Note: the PDK is modified. The flow below ran on ASAP7 with modified .lib files, in which the cells' delays, pin capacitances and power were randomly rescaled. The results are therefore not those of the original ASAP7. The other PDK files (.lef, .gds, wire RC) are unchanged.

### config.mk
export PLATFORM = asap7
export DESIGN_NAME = alu_result_collector_flat
export DESIGN_NICKNAME = d
export VERILOG_FILES = /design/src/rtl/alu_result_collector_if.sv /design/src/rtl/alu_result_collector.sv /design/src/flat_wrapper.sv
export SDC_FILE = /design/constraint.sdc
export NUM_CORES = 1
export LEC_CHECK = 0
export ABC_AREA = 1
export ABC_CLOCK_PERIOD_IN_PS = 130
export BC_NLDM_LIB_FILES = /design/modified/asap7sc7p5t_AO_RVT_FF_nldm_211120.lib /design/modified/asap7sc7p5t_INVBUF_RVT_FF_nldm_220122.lib /design/modified/asap7sc7p5t_OA_RVT_FF_nldm_211120.lib /design/modified/asap7sc7p5t_SIMPLE_RVT_FF_nldm_211120.lib /design/modified/asap7sc7p5t_SEQ_RVT_FF_nldm_220123.lib
export BUFFER_PORTS_ARGS = -buffer_cell BUFx2_ASAP7_75t_R
export CORE_MARGIN = 2
export CORE_UTILIZATION = 25
export CORNER = BC
export CTS_CLUSTER_DIAMETER = 50
export CTS_CLUSTER_SIZE = 14
export DETAILED_ROUTE_END_ITERATION = 8
export HOLD_SLACK_MARGIN = 12.0
export SETUP_SLACK_MARGIN = 20.0
export SYNTH_ARGS = -nofsm -noshare
export SYNTH_HDL_FRONTEND = slang
export SYNTH_SLANG_ARGS = --single-unit
### constraint.sdc
# times in ps, capacitances in fF
create_clock -name clk -period 130 [get_ports clk]
set_clock_uncertainty 10 [all_clocks]
set_input_delay 13 -clock clk [delete_from_list [all_inputs] [get_ports clk]]
set_output_delay 13 -clock clk [all_outputs]
set_load 1 [all_outputs]
### src/rtl/alu_result_collector_if.sv
// ---------------------------------------------------------------------------
// alu_result_collector_if
//   Frame stream from the collector FIFO to its sink. The producer (master)
//   presents the head frame with out_valid; the sink (slave) accepts it by
//   raising out_ready. A frame moves on every edge where both are high.
//
//   out_data   16  head frame {or,and,sub,add}, add in [3:0]; 0 when empty
//   out_valid   1  a frame is available
//   out_ready   1  sink accepts the head frame this cycle
// ---------------------------------------------------------------------------
interface alu_result_collector_if;
  logic [15:0] out_data;
  logic        out_valid;
  logic        out_ready;

  modport master (
    output out_data,
    output out_valid,
    input  out_ready
  );

  modport slave (
    input  out_data,
    input  out_valid,
    output out_ready
  );
endinterface

### src/rtl/alu_result_collector.sv
// ---------------------------------------------------------------------------
// alu_result_collector
//   Sits behind the counter-sequenced 3-bit ALU, which produces one 4-bit
//   result per clock in the order add, sub, and, or. This block keeps its own
//   2-bit phase counter in lock-step with the ALU (same clock, same reset
//   release), gathers the four results of each round into a 16-bit frame and
//   queues the frames in a first-word-fall-through FIFO for the sink.
//
// Parameters
//   DEPTH   FIFO depth in frames (power of 2, >= 2)
//   LW      width of level; 2**LW must exceed DEPTH
//
// Ports
//   clk        in    rising-edge clock
//   reset      in    asynchronous reset, active low
//   y_in       in    ALU result for the current phase
//   sink       if    frame stream (master side): out_data/out_valid/out_ready
//   level      out   frames stored, 0..DEPTH
//   overflow   out   sticky flag, a completed frame was dropped
//   clr_ovf    in    clears overflow on the next edge (a drop wins)
//   drop_cnt   out   dropped-frame count, saturates at 255
//   phase      out   current slot index 0..3 (add, sub, and, or)
// ---------------------------------------------------------------------------
module alu_result_collector #(
  parameter int DEPTH = 4,
  parameter int LW    = 3
) (
  input  logic                   clk,
  input  logic                   reset,
  input  logic [3:0]             y_in,
  alu_result_collector_if.master sink,
  output logic [LW-1:0]          level,
  output logic                   overflow,
  input  logic                   clr_ovf,
  output logic [7:0]             drop_cnt,
  output logic [1:0]             phase
);

  localparam int            PW      = (DEPTH > 1) ? $clog2(DEPTH) : 1;
  localparam logic [LW-1:0] DEPTH_L = LW'(DEPTH);

  // Phase counter and the three slots that hold add/sub/and until the or
  // result arrives.
  logic [1:0]        phase_reg;
  logic [3:0]        slot_reg [3];

  // FIFO storage. No reset on the array: emptiness is tracked by level_reg
  // and the output is masked to zero when nothing is stored.
  logic [15:0]       mem [DEPTH];
  logic [PW-1:0]     wr_ptr_reg;
  logic [PW-1:0]     rd_ptr_reg;
  logic [LW-1:0]     level_reg;

  logic              overflow_reg;
  logic [7:0]        drop_cnt_reg;

  logic              full;
  logic              empty;
  logic              frame_done;
  logic              push;
  logic              pop;
  logic              drop;
  logic [15:0]       frame_word;

  assign full       = (level_reg == DEPTH_L);
  assign empty      = (level_reg == '0);
  assign frame_done = (phase_reg == 2'd3);
  assign pop        = !empty && sink.out_ready;
  // A full FIFO still takes the new frame when the head leaves on the same
  // edge; only a full FIFO with no pop loses the frame.
  assign push       = frame_done && (!full || pop);
  assign drop       = frame_done && full && !pop;

  // The or result is taken straight from y_in in phase 3, so the frame is
  // pushed on the same edge the last sample is presented.
  genvar gi;
  generate
    for (gi = 0; gi < 3; gi++) begin : g_pack
      assign frame_word[gi*4 +: 4] = slot_reg[gi];
    end
  endgenerate
  assign frame_word[15:12] = y_in;

  // -------------------------------------------------------------------------
  // Phase tracking and slot capture
  // -------------------------------------------------------------------------
  always_ff @(posedge clk or negedge reset) begin
    if (!reset) begin
      phase_reg <= 2'd0;
      for (int i = 0; i < 3; i++) begin
        slot_reg[i] <= 4'd0;
      end
    end else begin
      phase_reg <= phase_reg + 2'd1;
      for (int i = 0; i < 3; i++) begin
        if (phase_reg == 2'(i)) begin
          slot_reg[i] <= y_in;
        end
      end
    end
  end

  // -------------------------------------------------------------------------
  // FIFO storage write port
  // -------------------------------------------------------------------------
  always_ff @(posedge clk) begin
    if (push) begin
      mem[wr_ptr_reg] <= frame_word;
    end
  end

  // -------------------------------------------------------------------------
  // FIFO pointers and occupancy. Pointers wrap naturally because DEPTH is a
  // power of two.
  // -------------------------------------------------------------------------
  always_ff @(posedge clk or negedge reset) begin
    if (!reset) begin
      wr_ptr_reg <= '0;
      rd_ptr_reg <= '0;
      level_reg  <= '0;
    end else begin
      if (push) begin
        wr_ptr_reg <= wr_ptr_reg + PW'(1);
      end
      if (pop) begin
        rd_ptr_reg <= rd_ptr_reg + PW'(1);
      end
      case ({push, pop})
        2'b10:   level_reg <= level_reg + LW'(1);
        2'b01:   level_reg <= level_reg - LW'(1);
        default: level_reg <= level_reg;
      endcase
    end
  end

  // -------------------------------------------------------------------------
  // Drop bookkeeping: sticky flag (set beats clear) and saturating counter.
  // -------------------------------------------------------------------------
  always_ff @(posedge clk or negedge reset) begin
    if (!reset) begin
      overflow_reg <= 1'b0;
      drop_cnt_reg <= 8'd0;
    end else begin
      if (drop) begin
        overflow_reg <= 1'b1;
      end else if (clr_ovf) begin
        overflow_reg <= 1'b0;
      end
      if (drop && (drop_cnt_reg != 8'hFF)) begin
        drop_cnt_reg <= drop_cnt_reg + 8'd1;
      end
    end
  end

  // -------------------------------------------------------------------------
  // Outputs. Head frame falls through combinationally from storage; it only
  // changes on a pop or when the first frame lands in an empty FIFO.
  // -------------------------------------------------------------------------
  assign sink.out_valid = !empty;
  assign sink.out_data  = empty ? 16'h0000 : mem[rd_ptr_reg];
  assign level          = level_reg;
  assign overflow       = overflow_reg;
  assign drop_cnt       = drop_cnt_reg;
  assign phase          = phase_reg;

endmodule
### src/flat_wrapper.sv
// flat-port wrapper written by rule: the top's interface ports become plain ports
module alu_result_collector_flat 
#(
  parameter int DEPTH = 4,
  parameter int LW    = 3
)
  (clk, reset, y_in, level, overflow, clr_ovf, drop_cnt, phase, sink_out_data, sink_out_valid, sink_out_ready);
  alu_result_collector_if sink_i ();
  input  logic clk;
  input  logic reset;
  input  logic [3:0] y_in;
  output logic [LW-1:0] level;
  output logic overflow;
  input  logic clr_ovf;
  output logic [7:0] drop_cnt;
  output logic [1:0] phase;
  output wire logic [$bits(sink_i.out_data)-1:0] sink_out_data;
  output wire logic [$bits(sink_i.out_valid)-1:0] sink_out_valid;
  input wire logic [$bits(sink_i.out_ready)-1:0] sink_out_ready;
  assign sink_out_data = sink_i.out_data;
  assign sink_out_valid = sink_i.out_valid;
  assign sink_i.out_ready = sink_out_ready;
  alu_result_collector #(.DEPTH(DEPTH), .LW(LW)) u_core (.clk(clk), .reset(reset), .y_in(y_in), .sink(sink_i), .level(level), .overflow(overflow), .clr_ovf(clr_ovf), .drop_cnt(drop_cnt), .phase(phase));
endmodule
### asap7_excerpts/config.mk
# Excerpt of asap7/config.mk
# A value set with ?= is a default, which the design's own settings replace.
export DONT_USE_CELLS          = *x1p*_ASAP7* *xp*_ASAP7*
export DONT_USE_CELLS          += SDF* ICG*
export IO_PLACER_H             ?= M4
export IO_PLACER_V             ?= M5
export PLACE_DENSITY ?= 0.60
export MIN_ROUTING_LAYER       ?= M2
export MIN_CLK_ROUTING_LAYER   ?= M4
export MAX_ROUTING_LAYER       ?= M7
### asap7_excerpts/tech.lef
# Excerpt of asap7/lef/asap7_tech_1x_201209.lef
LAYER M1
  TYPE ROUTING ;
  DIRECTION VERTICAL ;
  PITCH 0.036 ;
  WIDTH 0.018 ;
END M1
LAYER M2
  TYPE ROUTING ;
  DIRECTION HORIZONTAL ;
  WIDTH 0.018 ;
  PITCH 0.045 0.036 ;
END M2
LAYER M3
  TYPE ROUTING ;
  DIRECTION VERTICAL ;
  PITCH 0.036 ;
  WIDTH 0.018 ;
END M3
LAYER M4
  TYPE ROUTING ;
  DIRECTION HORIZONTAL ;
  PITCH 0.048 ;
  WIDTH 0.024 ;
END M4
LAYER M5
  TYPE ROUTING ;
  DIRECTION VERTICAL ;
  PITCH 0.048 ;
  WIDTH 0.024 ;
END M5
LAYER M6
  TYPE ROUTING ;
  DIRECTION HORIZONTAL ;
  PITCH 0.064 ;
  WIDTH 0.032 ;
END M6
LAYER M7
  TYPE ROUTING ;
  DIRECTION VERTICAL ;
  PITCH 0.064 ;
  WIDTH 0.032 ;
  TYPE ROUTING ;
  DIRECTION VERTICAL ;
END M7
# Excerpt of asap7/lef/asap7sc7p5t_28_R_1x_220121a.lef
SITE asap7sc7p5t
  CLASS CORE ;
  SIZE 0.054 BY 0.270 ;
END asap7sc7p5t
### asap7_excerpts/setRC.tcl
# Excerpt of asap7/setRC.tcl
# Resistance in kohm and capacitance in fF, per um of wire. Final timing uses extracted values instead.
set_layer_rc -layer M2 -resistance 4.62311E-02 -capacitance 1.84542E-01
set_layer_rc -layer M3 -resistance 3.63251E-02 -capacitance 1.53955E-01
set_layer_rc -layer M4 -resistance 2.03083E-02 -capacitance 1.89434E-01
set_layer_rc -layer M5 -resistance 1.93005E-02 -capacitance 1.71593E-01
set_layer_rc -layer M6 -resistance 1.18619E-02 -capacitance 1.76146E-01
set_layer_rc -layer M7 -resistance 1.25311E-02 -capacitance 1.47030E-01
set_wire_rc -signal -resistance 3.23151E-02 -capacitance 1.73323E-01
set_wire_rc -clock -resistance 5.13971E-02 -capacitance 1.44549E-01
### asap7_excerpts/modified/cells.lib
/* modified .lib: these are not the original PDK's values */
/* Excerpt of the modified library that the flow read. Cells: for some kinds of gate, the type with
   the most instances after synthesis of the first run. It also covers part of the worst setup path
   after layout of the first run. Some of that path's arcs have their delay table, with only the
   index points near the path's slews and loads. The other tables are samples, cut to their first
   index points. All files have the units and conditions of the first. Everything else is left out.
   */
/* /design/modified/asap7sc7p5t_AO_RVT_FF_nldm_211120.lib (modified) */
library (asap7sc7p5t_AO_RVT_FF_nldm_211120) {
  delay_model : table_lookup;
  capacitive_load_unit (1,ff);
  leakage_power_unit : "1pW";
  time_unit : "1ps";
  voltage_unit : "1V";
  nom_voltage : 0.77;
  lu_table_template (delay_template_7x7_x1) {
    variable_1 : input_net_transition;
    variable_2 : total_output_net_capacitance;
  }
  power_lut_template (power_template_7x7_x1) {
    variable_1 : input_transition_time;
    variable_2 : total_output_net_capacitance;
  }
  cell (AO21x1_ASAP7_75t_R) {
    area : 0.08748;
    leakage_power () {
      value : 132.864;
    }
    pin (Y) {
      direction : output;
      function : "(A1 * A2) + (B)";
      timing () {
        related_pin : "A1";
        timing_sense : positive_unate;
        timing_type : combinational;
        cell_fall (delay_template_7x7_x1) {
          index_1 ("10, 20");
          index_2 ("0.72, 1.44, 2.88");
          values ( \
            "11.9697, 13.6285, 16.5074", \
            "14.1557, 15.8281, 18.7123" \
          );
        }
      }
      internal_power () {
        related_pin : "B";
        when : "(!A1 * !A2)";
        rise_power (power_template_7x7_x1) {
          index_1 ("5, 10");
          index_2 ("0.72, 1.44");
          values ( \
            "0.151967, 0.159116", \
            "0.14467, 0.150553" \
          );
        }
      }
    }
    pin (A1) {
      direction : input;
      capacitance : 0.496006;
      rise_capacitance : 0.496006;
      fall_capacitance : 0.489278;
    }
    pin (A2) {
      direction : input;
      capacitance : 0.507338;
      rise_capacitance : 0.507338;
      fall_capacitance : 0.507201;
    }
    pin (B) {
      direction : input;
      capacitance : 0.50757;
      rise_capacitance : 0.501454;
      fall_capacitance : 0.50757;
    }
  }
  cell (AOI21x1_ASAP7_75t_R) {
    area : 0.11664;
    pin (Y) {
      direction : output;
      function : "(!A1 * !B) + (!A2 * !B)";
      timing () {
        related_pin : "A2";
        timing_sense : negative_unate;
        timing_type : combinational;
        cell_rise (delay_template_7x7_x1) {
          index_1 ("5, 10");
          index_2 ("0.36, 0.72, 1.44");
          values ( \
            "5.03047, 5.75772, 7.17283", \
            "5.90182, 6.66935, 8.10373" \
          );
        }
      }
    }
    pin (A1) {
      direction : input;
      capacitance : 0.991832;
      rise_capacitance : 0.978624;
      fall_capacitance : 0.991832;
    }
    pin (A2) {
      direction : input;
      capacitance : 0.871816;
      rise_capacitance : 0.871072;
      fall_capacitance : 0.871816;
    }
    pin (B) {
      direction : input;
      capacitance : 0.993296;
      rise_capacitance : 0.993296;
      fall_capacitance : 0.991304;
    }
  }
}
/* /design/modified/asap7sc7p5t_INVBUF_RVT_FF_nldm_220122.lib (modified) */
library (asap7sc7p5t_INVBUF_RVT_FF_nldm_211120) {
  lu_table_template (delay_template_7x7_x1) {
    variable_1 : input_net_transition;
    variable_2 : total_output_net_capacitance;
  }
  cell (BUFx3_ASAP7_75t_R) {
    area : 0.08748;
    pin (Y) {
      direction : output;
      function : "A";
      timing () {
        related_pin : "A";
        timing_sense : positive_unate;
        timing_type : combinational;
        cell_rise (delay_template_7x7_x1) {
          index_1 ("5, 10, 20");
          index_2 ("1.44, 2.88, 5.76, 11.52");
          values ( \
            "7.42342, 8.49325, 10.3478, 13.7492", \
            "8.40179, 9.45766, 11.3052, 14.7018", \
            "10.1283, 11.1968, 13.0524, 16.4214" \
          );
        }
      }
    }
    pin (A) {
      direction : input;
      capacitance : 0.700448;
      rise_capacitance : 0.7003;
      fall_capacitance : 0.700448;
    }
  }
  cell (BUFx6f_ASAP7_75t_R) {
    area : 0.1458;
    leakage_power () {
      value : 425.316;
    }
    pin (Y) {
      direction : output;
      function : "A";
      timing () {
        related_pin : "A";
        timing_sense : positive_unate;
        timing_type : combinational;
        cell_fall (delay_template_7x7_x1) {
          index_1 ("5, 10, 20");
          index_2 ("11.52, 23.04");
          values ( \
            "10.2616, 13.3732", \
            "11.3568, 14.4621", \
            "13.3088, 16.4124" \
          );
        }
      }
    }
    pin (A) {
      direction : input;
      capacitance : 1.34649;
      rise_capacitance : 1.34649;
      fall_capacitance : 1.34292;
    }
  }
  cell (INVx1_ASAP7_75t_R) {
    area : 0.04374;
    leakage_power () {
      value : 54.1429;
    }
    pin (Y) {
      direction : output;
      function : "!A";
    }
    pin (A) {
      direction : input;
      capacitance : 0.512787;
      rise_capacitance : 0.512759;
      fall_capacitance : 0.512787;
    }
  }
  cell (INVx2_ASAP7_75t_R) {
    area : 0.05832;
    pin (Y) {
      direction : output;
      function : "!A";
      timing () {
        related_pin : "A";
        timing_sense : negative_unate;
        timing_type : combinational;
        cell_fall (delay_template_7x7_x1) {
          index_1 ("5, 10, 20");
          index_2 ("1.44, 2.88");
          values ( \
            "3.98209, 5.52193", \
            "4.97412, 6.85323", \
            "6.25478, 8.76263" \
          );
        }
      }
    }
    pin (A) {
      direction : input;
      capacitance : 0.990337;
      rise_capacitance : 0.989618;
      fall_capacitance : 0.990337;
    }
  }
}
/* /design/modified/asap7sc7p5t_OA_RVT_FF_nldm_211120.lib (modified) */
library (asap7sc7p5t_OA_RVT_FF_nldm_211120) {
  lu_table_template (delay_template_7x7_x1) {
    variable_1 : input_net_transition;
    variable_2 : total_output_net_capacitance;
  }
  cell (OAI21x1_ASAP7_75t_R) {
    area : 0.11664;
    leakage_power () {
      value : 179.486;
    }
    pin (Y) {
      direction : output;
      function : "(!A1 * !A2) + (!B)";
      timing () {
        related_pin : "A1";
        timing_sense : negative_unate;
        timing_type : combinational;
        cell_rise (delay_template_7x7_x1) {
          index_1 ("5, 10, 20");
          index_2 ("0.72, 1.44");
          values ( \
            "5.56559, 6.96423", \
            "6.66455, 8.04124", \
            "8.49859, 10.2014" \
          );
        }
      }
    }
    pin (A1) {
      direction : input;
      capacitance : 0.867447;
      rise_capacitance : 0.867447;
      fall_capacitance : 0.857444;
    }
    pin (A2) {
      direction : input;
      capacitance : 0.755244;
      rise_capacitance : 0.754327;
      fall_capacitance : 0.755244;
    }
    pin (B) {
      direction : input;
      capacitance : 0.965223;
      rise_capacitance : 0.964789;
      fall_capacitance : 0.965223;
    }
  }
}
/* /design/modified/asap7sc7p5t_SIMPLE_RVT_FF_nldm_211120.lib (modified) */
library (asap7sc7p5t_SIMPLE_RVT_FF_nldm_250407) {
  lu_table_template (delay_template_7x7) {
    variable_1 : input_net_transition;
    variable_2 : total_output_net_capacitance;
  }
  power_lut_template (power_template_7x7) {
    variable_1 : input_transition_time;
    variable_2 : total_output_net_capacitance;
  }
  cell (NAND2x1_ASAP7_75t_R) {
    area : 0.08748;
    cell_leakage_power : 129.981;
    leakage_power () {
      value : 129.981;
    }
    pin (Y) {
      direction : output;
      function : "(!A) + (!B)";
      timing () {
        related_pin : "A";
        timing_sense : negative_unate;
        timing_type : combinational;
        cell_rise (delay_template_7x7) {
          index_1 ("5, 10");
          index_2 ("0.72, 1.44, 2.88");
          values ( \
            "4.49787, 5.65918, 7.91659", \
            "5.44851, 6.61676, 8.88954" \
          );
        }
      }
    }
    pin (A) {
      direction : input;
      capacitance : 0.949502;
      rise_capacitance : 0.949502;
      fall_capacitance : 0.919873;
    }
    pin (B) {
      direction : input;
      capacitance : 0.950884;
      rise_capacitance : 0.949467;
      fall_capacitance : 0.950884;
    }
  }
  cell (NOR2x1_ASAP7_75t_R) {
    area : 0.08748;
    cell_leakage_power : 53.2126;
    leakage_power () {
      value : 53.2126;
    }
    pin (Y) {
      direction : output;
      function : "(!A * !B)";
      timing () {
        related_pin : "A";
        timing_sense : negative_unate;
        timing_type : combinational;
        cell_rise (delay_template_7x7) {
          index_1 ("5, 10");
          index_2 ("0.72, 1.44, 2.88");
          values ( \
            "3.98137, 5.08985, 7.25789", \
            "4.69651, 5.84037, 8.01925" \
          );
        }
      }
      internal_power () {
        related_pin : "B";
        rise_power (power_template_7x7) {
          index_1 ("5, 10, 20");
          index_2 ("0.72, 1.44");
          values ( \
            "0.716816, 0.733381", \
            "0.698398, 0.712136", \
            "0.695143, 0.702114" \
          );
        }
      }
    }
    pin (A) {
      direction : input;
      capacitance : 0.838869;
      rise_capacitance : 0.810618;
      fall_capacitance : 0.838869;
    }
    pin (B) {
      direction : input;
      capacitance : 0.850226;
      rise_capacitance : 0.850226;
      fall_capacitance : 0.848717;
    }
  }
  cell (TIEHIx1_ASAP7_75t_R) {
    area : 0.04374;
    cell_leakage_power : 1.25403;
    leakage_power () {
      value : 1.25403;
    }
    pin (H) {
      direction : output;
      function : "1";
    }
  }
  cell (XOR2x2_ASAP7_75t_R) {
    area : 0.16038;
    cell_leakage_power : 175.069;
    leakage_power () {
      value : 175.069;
    }
    pin (Y) {
      direction : output;
      function : "(A * !B) + (!A * B)";
      timing () {
        related_pin : "A";
        timing_sense : non_unate;
        timing_type : combinational;
        cell_rise (delay_template_7x7) {
          index_1 ("5, 10, 20");
          index_2 ("1.44, 2.88, 5.76");
          values ( \
            "20.185, 22.444, 26.2896", \
            "21.4671, 23.7298, 27.5746", \
            "23.697, 25.9616, 29.8088" \
          );
        }
      }
    }
    pin (A) {
      direction : input;
      capacitance : 0.995826;
      rise_capacitance : 0.918719;
      fall_capacitance : 0.995826;
    }
    pin (B) {
      direction : input;
      capacitance : 1.08174;
      rise_capacitance : 1.08174;
      fall_capacitance : 1.0752;
    }
  }
}
/* /design/modified/asap7sc7p5t_SEQ_RVT_FF_nldm_220123.lib (modified) */
library (asap7sc7p5t_SEQ_RVT_FF_nldm_220123) {
  lu_table_template (delay_template_7x7) {
    variable_1 : input_net_transition;
    variable_2 : total_output_net_capacitance;
  }
  power_lut_template (passive_power_template_7x1) {
    variable_1 : input_transition_time;
  }
  cell (DFFASRHQNx1_ASAP7_75t_R) {
    area : 0.37908;
    pin (QN) {
      direction : output;
      function : "IQN";
      timing () {
        related_pin : "CLK";
        timing_sense : non_unate;
        timing_type : rising_edge;
        cell_rise (delay_template_7x7) {
          index_1 ("10, 20");
          index_2 ("1.44, 2.88, 5.76");
          values ( \
            "39.9009, 45.4417, 54.6339", \
            "42.4737, 48.014, 57.2091" \
          );
        }
      }
    }
    pin (CLK) {
      direction : input;
      capacitance : 0.427679;
      rise_capacitance : 0.427679;
      fall_capacitance : 0.427514;
    }
    pin (D) {
      direction : input;
      capacitance : 0.529915;
      rise_capacitance : 0.529915;
      fall_capacitance : 0.527434;
    }
    pin (RESETN) {
      direction : input;
      capacitance : 0.682473;
      rise_capacitance : 0.682473;
      fall_capacitance : 0.680258;
    }
    pin (SETN) {
      direction : input;
      capacitance : 0.989791;
      rise_capacitance : 0.987793;
      fall_capacitance : 0.989791;
    }
    ff (IQN,IQNN) {
      clear : "!SETN";
      clocked_on : "CLK";
      next_state : "!D";
      preset : "!RESETN";
    }
  }
  cell (DFFHQNx1_ASAP7_75t_R) {
    area : 0.2916;
    leakage_power () {
      value : 275.777;
    }
    pin (QN) {
      direction : output;
      function : "IQN";
    }
    pin (CLK) {
      direction : input;
      capacitance : 0.443708;
      rise_capacitance : 0.439832;
      fall_capacitance : 0.443708;
      internal_power () {
        when : "(!D * !QN)";
        fall_power (passive_power_template_7x1) {
          index_1 ("5, 10");
          values ( \
            "0.810231, 0.803691" \
          );
        }
      }
    }
    pin (D) {
      direction : input;
      capacitance : 0.528147;
      rise_capacitance : 0.528147;
      fall_capacitance : 0.526368;
    }
    ff (IQN,IQNN) {
      clocked_on : "CLK";
      next_state : "!D";
    }
  }
}
The following results are with the modified .lib, not the original.
; The excerpt's cells in the synthesized netlist of the first run
[synth_cell_usage]
columns = lib_cell, count, total_area_um2
row1 = AO21x1, 77, 6.736
row2 = NOR2x1, 70, 6.124
row3 = DFFHQNx1, 64, 18.662
row4 = NAND2x1, 53, 4.636
row5 = OAI21x1, 40, 4.666
row6 = INVx1, 39, 1.706
row7 = DFFASRHQNx1, 30, 11.372
row8 = AOI21x1, 18, 2.100
row9 = BUFx6f, 10, 1.458
row10 = XOR2x2, 8, 1.283
row11 = INVx2, 4, 0.233
row12 = BUFx3, 3, 0.262
row13 = TIEHIx1, 1, 0.044
row14 = other types (9), 58, 6.648
row15 = all cells, 475, 65.931

; Slew, load and delay along the final worst setup path of the first run
; With extracted wires. A load is pins plus wire; the timer also models wire resistance, so a delay can differ from the table's value at that load.
[layout_launch]
path_type = reg-to-output
launch_clk_at_ps = 30.4
[layout_path_arcs]
columns = lib_cell, arc, edges, input_wire_delay_ps, in_slew_ps, output_load_fF, arc_delay_ps, out_arrival_ps
row1 = DFFASRHQNx1, CLK->QN, rise->rise, 0.0, 13.1, 1.72, 41.7, 72.2
row2 = BUFx3, A->Y, rise->rise, 0.1, 19.3, 6.65, 13.1, 85.5
row3 = INVx2, A->Y, rise->fall, 0.6, 11.2, 2.78, 6.9, 92.9
row4 = BUFx6f, A->Y, fall->fall, 0.2, 8.6, 13.61, 9.6, 102.7
row5 = AO21x1, A1->Y, fall->fall, 5.3, 19.1, 0.93, 14.4, 122.4
row6 = AOI21x1, A2->Y, fall->rise, 0.1, 6.4, 0.76, 6.1, 128.6
row7 = BUFx3, A->Y, rise->rise, 0.1, 9.0, 1.25, 8.0, 136.6
[layout_capture]
arrival_time_ps = 136.8
required_time_ps = 107.0
slack_ps = -29.8

The following results are with the modified .lib, not the original.
==> impl_metrics.tcl, run 1 <==
set metrics [dict create \
    routed_wl_um 1510 \
    drc 0 \
    slew_headroom_pct 87.3 \
    cap_violations 0 \
    synth-compound-area-share_pct 25.7 \
    largest_register_ffs 64 \
    numCtsBuffers 9 \
    cp_max_fo 20 \
    cts-root-buf "BUFx4" \
    initial_utilization_pct 25.6 \
    drv_slew 0 \
    wl_m4_um 130 \
    synth_top_cell_area_share_pct 28.3 \
    powerDensity_nw_per_um2 73400 \
    finalCritPeriodShare_pct 123 \
    ioPinCount 39 \
    overflow 0 \
    worst_slew_pin_slew_ps 40.7 \
    arrival_ps 137 \
    path_class "flop to output pin" \
    fin_crit_ps 160 \
    reg2reg_depth 11 \
    cp-start-kind "flop" \
    path_clk_slew_ps 15 \
    grt_max_degree 21 \
    n_antenna_cell 0 \
    synthAdderAreaFrac_pct 0 \
    syn_to_final_growth_pct 39.9 \
    core_area_sq_um 257 \
    vias 4766 \
    multi_input_area_sq_um 34.7 \
    nFillCells 1234 \
    setup_viol 96 \
    synth_xor_area_share_pct 2.21 \
    postRouteAntennaNets 0 \
    synth_cells 475 \
    clk_latency_ps 31 \
    seq_area_sq_um 30.0 \
    wl_per_cell_um 1.89 \
    clockBufferDepth 2 \
    ys_seq_elements 94 \
    rsz0062_at_grt "yes" \
    clock.fmax_ghz 6.26 \
    fin_cells 798 \
    htreeDepth 3 \
    gp_congestion 0.521 \
    yosys-top-cells-area "DFFHQNx1 28%, DFFASRHQNx1 17%, AO21x1 10%, NOR2x1 9.3%, OAI21x1 7.1%" \
    wl_m2_um 628 \
    crit_path_end "sink_out_data[14]" \
    tritoncts "built" \
    ff2ff_setup_slack_ps -11 \
    fp.dieH_um 20.2 \
    cts.sinks 94 \
    syn_area_sq_um 65.9 \
    grt_first_pass_wirelength_um 2380 \
    dr.pass1.iters 3 \
    rr_endpoint "u_core.level[2]$_DFFE_PN0P_" \
    place_ws_ps 3.16 \
    p_leak_nw 96.0 \
    setup_ws_ps -29.8 \
    final_hold_viol_count 0 \
    min_path_type "primary input to flop" \
    dp_cells 674 \
    via_per_inst 5.97 \
    grt_pass1_vias 4459 \
    yosysSeqAreaShare_pct 45.6 \
    vdd_drop_max_uv 22600 \
    ys_warn_count 1 \
    setup_tns_ps -1001 \
    synth_comb_area_leader "compound AO/OA/AOI/OAI gates" \
    drt_iter0_drc 53 \
    dp_hpwl_um 912 \
    crit_start "u_core.rd_ptr_reg[1]$_DFFE_PN0P_" \
    design.die.area_sq_um 410 \
    std_cell_rows 59 \
    yosysUniqueCellTypes 22 \
    status "complete, but fails checks" \
    yosys.area_share.simple_pct 19.8 \
    yosysTopAreaCell "DFFHQNx1" \
    drive_gt1_share_pct 46.2 \
    violations "setup timing" \
    grt_usage_pct 4.54 \
    io_buffers 38 \
    m3_length_um 722 \
    r2r_start "u_core.level[1]$_DFFE_PN0P_" \
    die_w_um 20.2 \
    final_nets 683 \
    cp.required_ps 107 \
    end_kind "output pin" \
    syn_area_per_cell_sq_um 0.139 \
]
==> per-stage QoR <==
| step | power, mW | utilization [%] | area (sq um) | hold slack [ps] |
|---|---|---|---|---|
| detailed placement | 5.12 | 29.5 | 75.8 | 4.77 |
| CTS | 6.65 | 34.9 | 89.7 | 14.1 |
| global route | 7.00 | 35.9 | 92.2 | 12.6 |
| finish | 6.77 | 35.9 | 92.2 | 13.6 |
| floorplan | 4.35 | - | 68.6 | -13.1 |
| global placement | 5.12 | 29.5 | 75.8 | 4.48 |
==> placed cells by master (no fill, tap or decap), drive strengths merged <==
| cell | Yosys | routed |
|---|---|---|
| BUF | 23 | 190 |
| AO21 | 109 | 109 |
| NOR2 | 74 | 75 |
| DFFHQN | 64 | 64 |
| NAND2 | 54 | 55 |
| INV | 43 | 47 |
| OAI21 | 40 | 40 |
| DFFASRHQN | 30 | 30 |
| TIEHI | 1 | 30 |
| AOI21 | 18 | 18 |
| XOR2 | 9 | 9 |
| NOR3 | 6 | 6 |
| CKINVDC | 0 | 3 |
| NAND3 | 2 | 2 |
| OA21 | 2 | 2 |
==> synthesized netlist by cell type <==
cell type,n
BUFx6f,10
OA21x2,2
NOR3x2,2
INVx2,4
OAI21x1,40
NAND2x1,53
BUFx2,10
XOR2x1,1
TIEHIx1,1
DFFASRHQNx1,30
NAND3x1,2
NOR2x2,4
AO21x1,77
DFFHQNx1,64
INVx1,39
NOR3x1,4
AOI21x1,18
XOR2x2,8
AO21x2,32
NAND2x2,1
NOR2x1,70
BUFx3,3
==> worst max-delay path, cell delays in order, from the launching register on <==
cell and delay (ps):
DFFASRHQNx1 42, BUFx3 13, INVx2 7, BUFx6f 10, AO21x1 14, AOI21x1 6
BUFx3 8
==> kinds of logic (layout without fill, tap and decap cells) <==
group / after synthesis / in the layout
flip-flops: 94 / 94
XOR/XNOR: 9 / 9
AND/OR/NAND/NOR: 136 / 138
AO/OA/AOI/OAI: 169 / 169
buffers and inverters: 66 / 240
other: 1 / 30
==> worst min path at each step <==
stage          startpoint                        endpoint  cells after the start
6_report          y_in[0]     u_core.mem[1][12]$_DFFE_PP_                      8
3_3_place_gp      clr_ovf     u_core.overflow$_DFFE_PN0P_                      2
3_5_place_dp      clr_ovf     u_core.overflow$_DFFE_PN0P_                      2
5_1_grt           y_in[0]     u_core.mem[1][12]$_DFFE_PP_                      8
2_1_floorplan       reset  u_core.drop_cnt[0]$_DFFE_PN0P_                      0
4_1_cts           y_in[3]     u_core.mem[1][15]$_DFFE_PP_                      8
==> where the power goes <==
group	internal, mW	switching (mW)	leakage, nW
logic	2.43	1.12	68.6
clock network	0.485	0.389	2.79
registers	2.05	0.282	24.6
==> layer usage <==
layer / track usage [%] / up-vias / share of wire [%]
M7: 0 / - / 0
M4: 1.86 / 25 / 8.6
M6: 0 / 0 / 0.066
M5: 0.883 / 2 / 1.6
M2: 10.7 / 2651 / 42
M1: - / 1905 / -
M3: 8.69 / 183 / 48
==> final cells by class <==
type / count / area share [%]
Multi-Input combinational cell: 316 / 37.7
Sequential cell: 94 / 32.6
Timing Repair Buffer: 180 / 19.2
Tap cell: 118 / 3.73
Inverter: 43 / 2.51
Clock buffer: 10 / 1.47
Tie cell: 30 / 1.42
Clock inverter: 6 / 1.38
Timing Repair inverter: 1 / 0.0632
==> what timing repair did <==
| action | 4_1_cts | 5_1_grt |
|---|---|---|
| hold buffers | 39 | 0 |
| setup endpoints to repair | 118 | 120 |
| cloned | 13 | 1 |
| pin swaps | 32 | 25 |
| setup buffers | 40 | 15 |
| resized for setup | 116 | 26 |
| hold endpoints to repair | 74 | 0 |
(Power assumes the default switching activity.)
==> run 2: changes to the inputs <==
--- a/config.mk
+++ b/config.mk
@@ -6,7 +6,7 @@
 export NUM_CORES = 1
 export LEC_CHECK = 0
 export ABC_AREA = 1
-export ABC_CLOCK_PERIOD_IN_PS = 130
+export ABC_CLOCK_PERIOD_IN_PS = 140
 export BC_NLDM_LIB_FILES = /design/modified/asap7sc7p5t_AO_RVT_FF_nldm_211120.lib /design/modified/asap7sc7p5t_INVBUF_RVT_FF_nldm_220122.lib /design/modified/asap7sc7p5t_OA_RVT_FF_nldm_211120.lib /design/modified/asap7sc7p5t_SIMPLE_RVT_FF_nldm_211120.lib /design/modified/asap7sc7p5t_SEQ_RVT_FF_nldm_220123.lib
 export BUFFER_PORTS_ARGS = -buffer_cell BUFx2_ASAP7_75t_R
 export CORE_MARGIN = 2
==> constraint.sdc (replaced) <==
# times in ps, capacitances in fF
create_clock -name clk -period 140 [get_ports clk]
set_clock_uncertainty 10 [all_clocks]
set_input_delay 14 -clock clk [delete_from_list [all_inputs] [get_ports clk]]
set_output_delay 14 -clock clk [all_outputs]
set_load 1 [all_outputs]
The following results are with the modified .lib, not the original.
==> impl_metrics.tcl, run 2 (synthesis results as in run 1) <==
set metrics [dict create \
    cp-start-kind "flop" \
    die_w_um 20.2 \
    wl_m2_um 615 \
    violations "setup timing" \
    path_cells "BUFx3 > BUFx6f > AO21x1 > AO21x1 > AOI21x1 > BUFx3" \
    clk_latency_ps 31 \
    rsz0062_at_grt "yes" \
    path_class "flop to output pin" \
    overflow 0 \
    drc 0 \
    crit_path_top_delay_cell "DFFASRHQNx1" \
    grt_usage_pct 4.31 \
    largest_register_ffs 64 \
    worst_slew_pin_slew_ps 63.9 \
    p_sw_mw 1.61 \
    layout_commonest_cell "BUFx3" \
    cts.sinks 94 \
    fin_area_sq_um 89.7 \
    tritoncts "built" \
    grt_max_degree 31 \
    min_path_type "primary input to flop" \
    drive_gt1_share_pct 44.0 \
    wl_per_cell_um 1.86 \
    setup_tns_ps -265 \
    numCtsBuffers 9 \
    dp_hpwl_um 938 \
    cpPeakStageDelay_ps 40 \
    setup_ws_ps -18.2 \
    slew_headroom_pct 80.0 \
    pwr-share-clk_pct 13.9 \
    grt_first_pass_wirelength_um 2270 \
    initial_utilization_pct 25.6 \
    ioPinCount 39 \
    power_mw 6.15 \
    io_buffers 38 \
    final_hold_viol_count 0 \
    grt_pass1_vias 4257 \
    final_nets 665 \
    gp_congestion 0.524 \
    finalCritPeriodShare_pct 113 \
    routed_wl_um 1450 \
    wl_m4_um 115 \
    powerDensity_nw_per_um2 68500 \
    dpl-instance-area_sq_um 74.8 \
    n_antenna_cell 0 \
    m3_length_um 700 \
    drt_iter0_drc 60 \
    design.die.area_sq_um 410 \
    holdWs_ps 14.9 \
    intPower_mw 4.54 \
    layout_common_cells "81 x BUFx3, 77 x AO21x1, 64 x DFFHQNx1, 57 x NOR2x1, 47 x BUFx2" \
    ff2ff_setup_slack_ps 1 \
    postRouteAntennaNets 0 \
    via_per_inst 5.92 \
    clock.fmax_ghz 6.32 \
    p_leak_nw 92.7 \
    cp_max_fo 10 \
    drv_slew 0 \
    seq_power_share_pct 35.3 \
    std_cell_rows 59 \
    fp.dieH_um 20.2 \
    htreeDepth 3 \
    dr.pass1.iters 3 \
    end_kind "output pin" \
    fin_crit_ps 158 \
    cp.required_ps 116 \
    syn_to_final_growth_pct 36.1 \
    cap_violations 0 \
    combPwrFrac_pct 50.8 \
    swShare_pct 26.2 \
    path_clk_slew_ps 13 \
    arrival_ps 134 \
    status "complete, but fails checks" \
    clockBufferDepth 2 \
    vias 4614 \
    vdd_drop_max_uv 20600 \
    setup_viol 17 \
    core_area_sq_um 257 \
    cts-root-buf "BUFx4" \
]
## run 2: per-layer routing
layer | up-vias | global-route usage [%] | part of all wire, %
M6 | 0 | 0 | 0
M1 | 1867 | - | -
M4 | 22 | 1.60 | 7.9
M3 | 195 | 8.42 | 48
M7 | - | 0 | 0
M5 | 0 | 0.718 | 1.3
M2 | 2530 | 10.2 | 42
## run 2: worst paths after layout
kind | from | to | cells past startpoint
max reg2reg | u_core.level[0]$_DFFE_PN0P_ | u_core.mem[0][7]$_DFFE_PP_ | 9
min | clr_ovf | u_core.overflow$_DFFE_PN0P_ | 8
min reg2reg | u_core.mem[3][6]$_DFFE_PP_ | u_core.mem[3][6]$_DFFE_PP_ | 1
min in group asynchronous | reset | u_core.drop_cnt[2]$_DFFE_PN0P_ | 7
max | u_core.rd_ptr_reg[1]$_DFFE_PN0P_ | sink_out_data[15] | 6
max in group asynchronous | reset | u_core.level[0]$_DFFE_PN0P_ | 8
## run 2: power groups by stage
| stage | clock network [mW] | logic, mW | registers [mW] |
|---|---|---|---|
| finish | 0.853 | 3.12 | 2.17 |
| global placement | 0 | 2.47 | 2.21 |
| floorplan | 0 | 1.83 | 2.19 |
| detailed placement | 0 | 2.48 | 2.21 |
| global route | 0.892 | 3.26 | 2.20 |
| CTS | 0.865 | 3.04 | 2.17 |
## run 2: critical path, delay by kind of cell, from the launching register on
| kind | cells | cell delay [ps] |
|---|---|---|
| DFF | 1 | 40 |
| buffers and inverters | 3 | 30 |
| AOI/OAI and AO/OA | 3 | 32 |
## run 2: per-stage QoR
stage	util [%]	instances	setup slack (ps)
after floorplan	-	504	-2.26
after global placement	29.1	665	10.4
after detailed placement	29.1	665	9.53
after CTS	33.9	763	-18.6
after global routing	34.9	779	-22.7
final	34.9	779	-18.2
## run 2: repair_timing
item / in CTS / in global routing
hold buffers: 35 / 1
pin swaps: 33 / 23
endpoints found under the hold margin: 71 / 1
cloned: 10 / 2
setup buffers: 38 / 13
endpoints found under the setup margin: 91 / 108
gates resized for setup: 109 / 35
## run 2: final cells by class
type / count / area (sq um)
repair inverters: 1 / 0.0875
inverters: 43 / 2.27
repair buffers: 164 / 15.8
well taps: 118 / 3.44
multi-input cells: 314 / 34.3
flip-flops and latches: 94 / 30.0
clock inverters: 4 / 0.875
fillers: 1186 / 167
clock buffers: 11 / 1.59
tie cells: 30 / 1.31
==> run 3: changes to the inputs <==
--- a/config.mk
+++ b/config.mk
@@ -10,12 +10,13 @@
 export BC_NLDM_LIB_FILES = /design/modified/asap7sc7p5t_AO_RVT_FF_nldm_211120.lib /design/modified/asap7sc7p5t_INVBUF_RVT_FF_nldm_220122.lib /design/modified/asap7sc7p5t_OA_RVT_FF_nldm_211120.lib /design/modified/asap7sc7p5t_SIMPLE_RVT_FF_nldm_211120.lib /design/modified/asap7sc7p5t_SEQ_RVT_FF_nldm_220123.lib
 export BUFFER_PORTS_ARGS = -buffer_cell BUFx2_ASAP7_75t_R
 export CORE_MARGIN = 2
-export CORE_UTILIZATION = 25
+export CORE_UTILIZATION = 54
 export CORNER = BC
 export CTS_CLUSTER_DIAMETER = 50
 export CTS_CLUSTER_SIZE = 14
 export DETAILED_ROUTE_END_ITERATION = 8
 export HOLD_SLACK_MARGIN = 12.0
+export PLACE_DENSITY = 0.78
 export SETUP_SLACK_MARGIN = 20.0
 export SYNTH_ARGS = -nofsm -noshare
 export SYNTH_HDL_FRONTEND = slang
The following results are with the modified .lib, not the original.
==> impl_metrics.tcl, run 3 (synthesis results as in run 1) <==
set metrics [dict create \
    initial_utilization_pct 55.7 \
    grt_first_pass_wirelength_um 2310 \
    powerDensity_nw_per_um2 68900 \
    grt_max_degree 30 \
    std_cell_rows 40 \
    worst_slew_pin_slew_ps 65.0 \
    ioPinCount 39 \
    die_w_um 15.0 \
    fp.dieH_um 15.0 \
    fin_cells 738 \
    p_sw_mw 1.60 \
    vias 4838 \
    final_nets 661 \
    holdWs_ps 15.0 \
    setup_ws_ps -20.3 \
    drc 0 \
    arrival_ps 136 \
    cap_violations 0 \
    final_hold_viol_count 0 \
    setup_viol 28 \
    ff2ff_setup_slack_ps -2 \
    combPwrFrac_pct 52.2 \
    p_leak_nw 89.4 \
    vdd_drop_max_uv 39000 \
    intPower_mw 4.40 \
    drt_iter0_drc 133 \
    seq_power_share_pct 36.3 \
    path_class "flop to output pin" \
    critPathBufInv 3 \
    r2r_start "u_core.level[0]$_DFFE_PN0P_" \
    largest_register_ffs 64 \
    clockBufferDepth 2 \
    routed_wl_um 1480 \
    dp_cells 626 \
    grt_usage_pct 7.93 \
    nFillCells 543 \
    cpPeakStageDelay_ps 41 \
    n_antenna_cell 0 \
    clk_latency_ps 31 \
    via_per_inst 6.56 \
    crit_family "flip-flops" \
    syn_to_final_growth_pct 32.1 \
    design.die.area_sq_um 226 \
    cp-start-kind "flop" \
    crit_path_top_delay_cell "DFFASRHQNx1" \
    dp_hpwl_um 834 \
    htreeDepth 3 \
    violations "setup timing" \
    slew_headroom_pct 79.7 \
    layout_common_cells "77 x AO21x1, 77 x BUFx3, 64 x DFFHQNx1, 62 x NOR2x1, 50 x BUFx2" \
    drive_gt1_share_pct 43.0 \
    postRouteAntennaNets 0 \
    gp_congestion 0.540 \
    path_cells "BUFx3 > BUFx6f > AO21x1 > AO21x1 > AOI21x1 > BUFx3" \
    numCtsBuffers 9 \
    fin_crit_ps 160 \
    min_path_type "primary input to async pin" \
    core_area_sq_um 118 \
    rsz0062_at_grt "yes" \
    cp_max_fo 13 \
    path_clk_slew_ps 13 \
    grt_pass1_vias 4545 \
    io_buffers 38 \
    drv_slew 0 \
    pwr-share-clk_pct 11.5 \
    tritoncts "built" \
    swShare_pct 26.6 \
    cts.sinks 94 \
    cp.required_ps 116 \
    finalCritPeriodShare_pct 114 \
    wl_per_cell_um 2.01 \
    rr_endpoint "u_core.drop_cnt[0]$_DFFE_PN0P_" \
    cts-root-buf "BUFx4" \
    end_kind "output pin" \
    utilization_pct 73.5 \
    dr.pass1.iters 2 \
    clock.fmax_ghz 6.24 \
    overflow 0 \
    status "complete, but fails checks" \
    reg2reg_depth 8 \
]
==> run 3: cell types whose count changed in the layout (fill, tap and decap cells not counted), moves of 2 or more <==
cell,before,now
BUFx2,47,50
BUFx3,81,77
BUFx8,0,2
INVx2,7,9
BUFx6f,34,30
INVx1,28,30
NAND2x1,20,17
INVx5,3,1
NOR2x1,57,62
NOR2x2,17,12
NAND2x2,34,37
==> run 3: layout make-up <==
cell class | count | area, sq um | share of cell area [%]
clock buffers | 11 | 1.27 | 1.46
tie cells | 30 | 1.31 | 1.51
clock inverters | 5 | 0.379 | 0.435
well taps | 80 | 2.33 | 2.68
repair buffers | 161 | 15.5 | 17.8
multi-input cells | 314 | 34.0 | 39.1
flip-flops and latches | 94 | 30.0 | 34.5
inverters | 43 | 2.22 | 2.55
==> run 3: what timing repair did <==
item,CTS,global route
pin swaps,28,8
setup buffers,43,2
gates resized for setup,111,12
cloned,14,1
endpoints found under the setup margin,101,113
endpoints found under the hold margin,72,0
hold buffers,36,0
==> run 3: through the flow <==
step / power (mW) / setup WS (ps) / TNS, ps / area [sq um]
global placement: 4.63 / 8.04 / 0 / 73.6
global route: 6.17 / -24.4 / -440 / 87.1
detailed placement: 4.66 / 6.28 / 0 / 73.6
finish: 6.00 / -20.3 / -312 / 87.1
floorplan: 4.02 / -2.26 / -56.9 / 68.4
CTS: 5.97 / -18.6 / -283 / 86.5
==> run 3: how the worst max path moves through the flow <==
| stage | to | slack [ps] | from | depth (start not counted) |
|---|---|---|---|---|
| 3_3_place_gp | u_core.mem[0][0]$_DFFE_PP_ | 8 | u_core.level[1]$_DFFE_PN0P_ | 6 |
| 3_5_place_dp | u_core.mem[0][2]$_DFFE_PP_ | 6 | u_core.level[1]$_DFFE_PN0P_ | 6 |
| 5_1_grt | sink_out_data[9] | -24 | u_core.rd_ptr_reg[1]$_DFFE_PN0P_ | 6 |
| 2_1_floorplan | u_core.mem[0][3]$_DFFE_PP_ | -2 | u_core.level[0]$_DFFE_PN0P_ | 6 |
| 6_report | sink_out_data[9] | -20 | u_core.rd_ptr_reg[1]$_DFFE_PN0P_ | 6 |
| 4_1_cts | sink_out_data[14] | -19 | u_core.rd_ptr_reg[0]$_DFFE_PN0P_ | 5 |
==> run 3: power by group through the flow <==
| stage | Sequential [mW] | Clock (mW) | Combinational (mW) |
|---|---|---|---|
| 2_1_floorplan | 2.19 | 0 | 1.83 |
| 3_3_place_gp | 2.21 | 0 | 2.43 |
| 3_5_place_dp | 2.21 | 0 | 2.45 |
| 4_1_cts | 2.18 | 0.690 | 3.10 |
| 5_1_grt | 2.20 | 0.719 | 3.25 |
| 6_report | 2.18 | 0.692 | 3.13 |
==> run 3: worst register-to-register path: cells and delay by family, from the launching register on <==
kind	cells	stage delay [ps]
flops	1	45
simple gates	4	28
buf+inv	3	23
xor+xnor	1	23
==> run 3: layer usage <==
metal | wire [um] | global-route usage, % | share of wire [%]
M4 | 147 | 2.91 | 9.9
M7 | 0 | 0 | 0
M6 | 0 | 0 | 0
M2 | 503 | 16.4 | 34
M3 | 806 | 17.5 | 54
M5 | 23 | 1.37 | 1.6
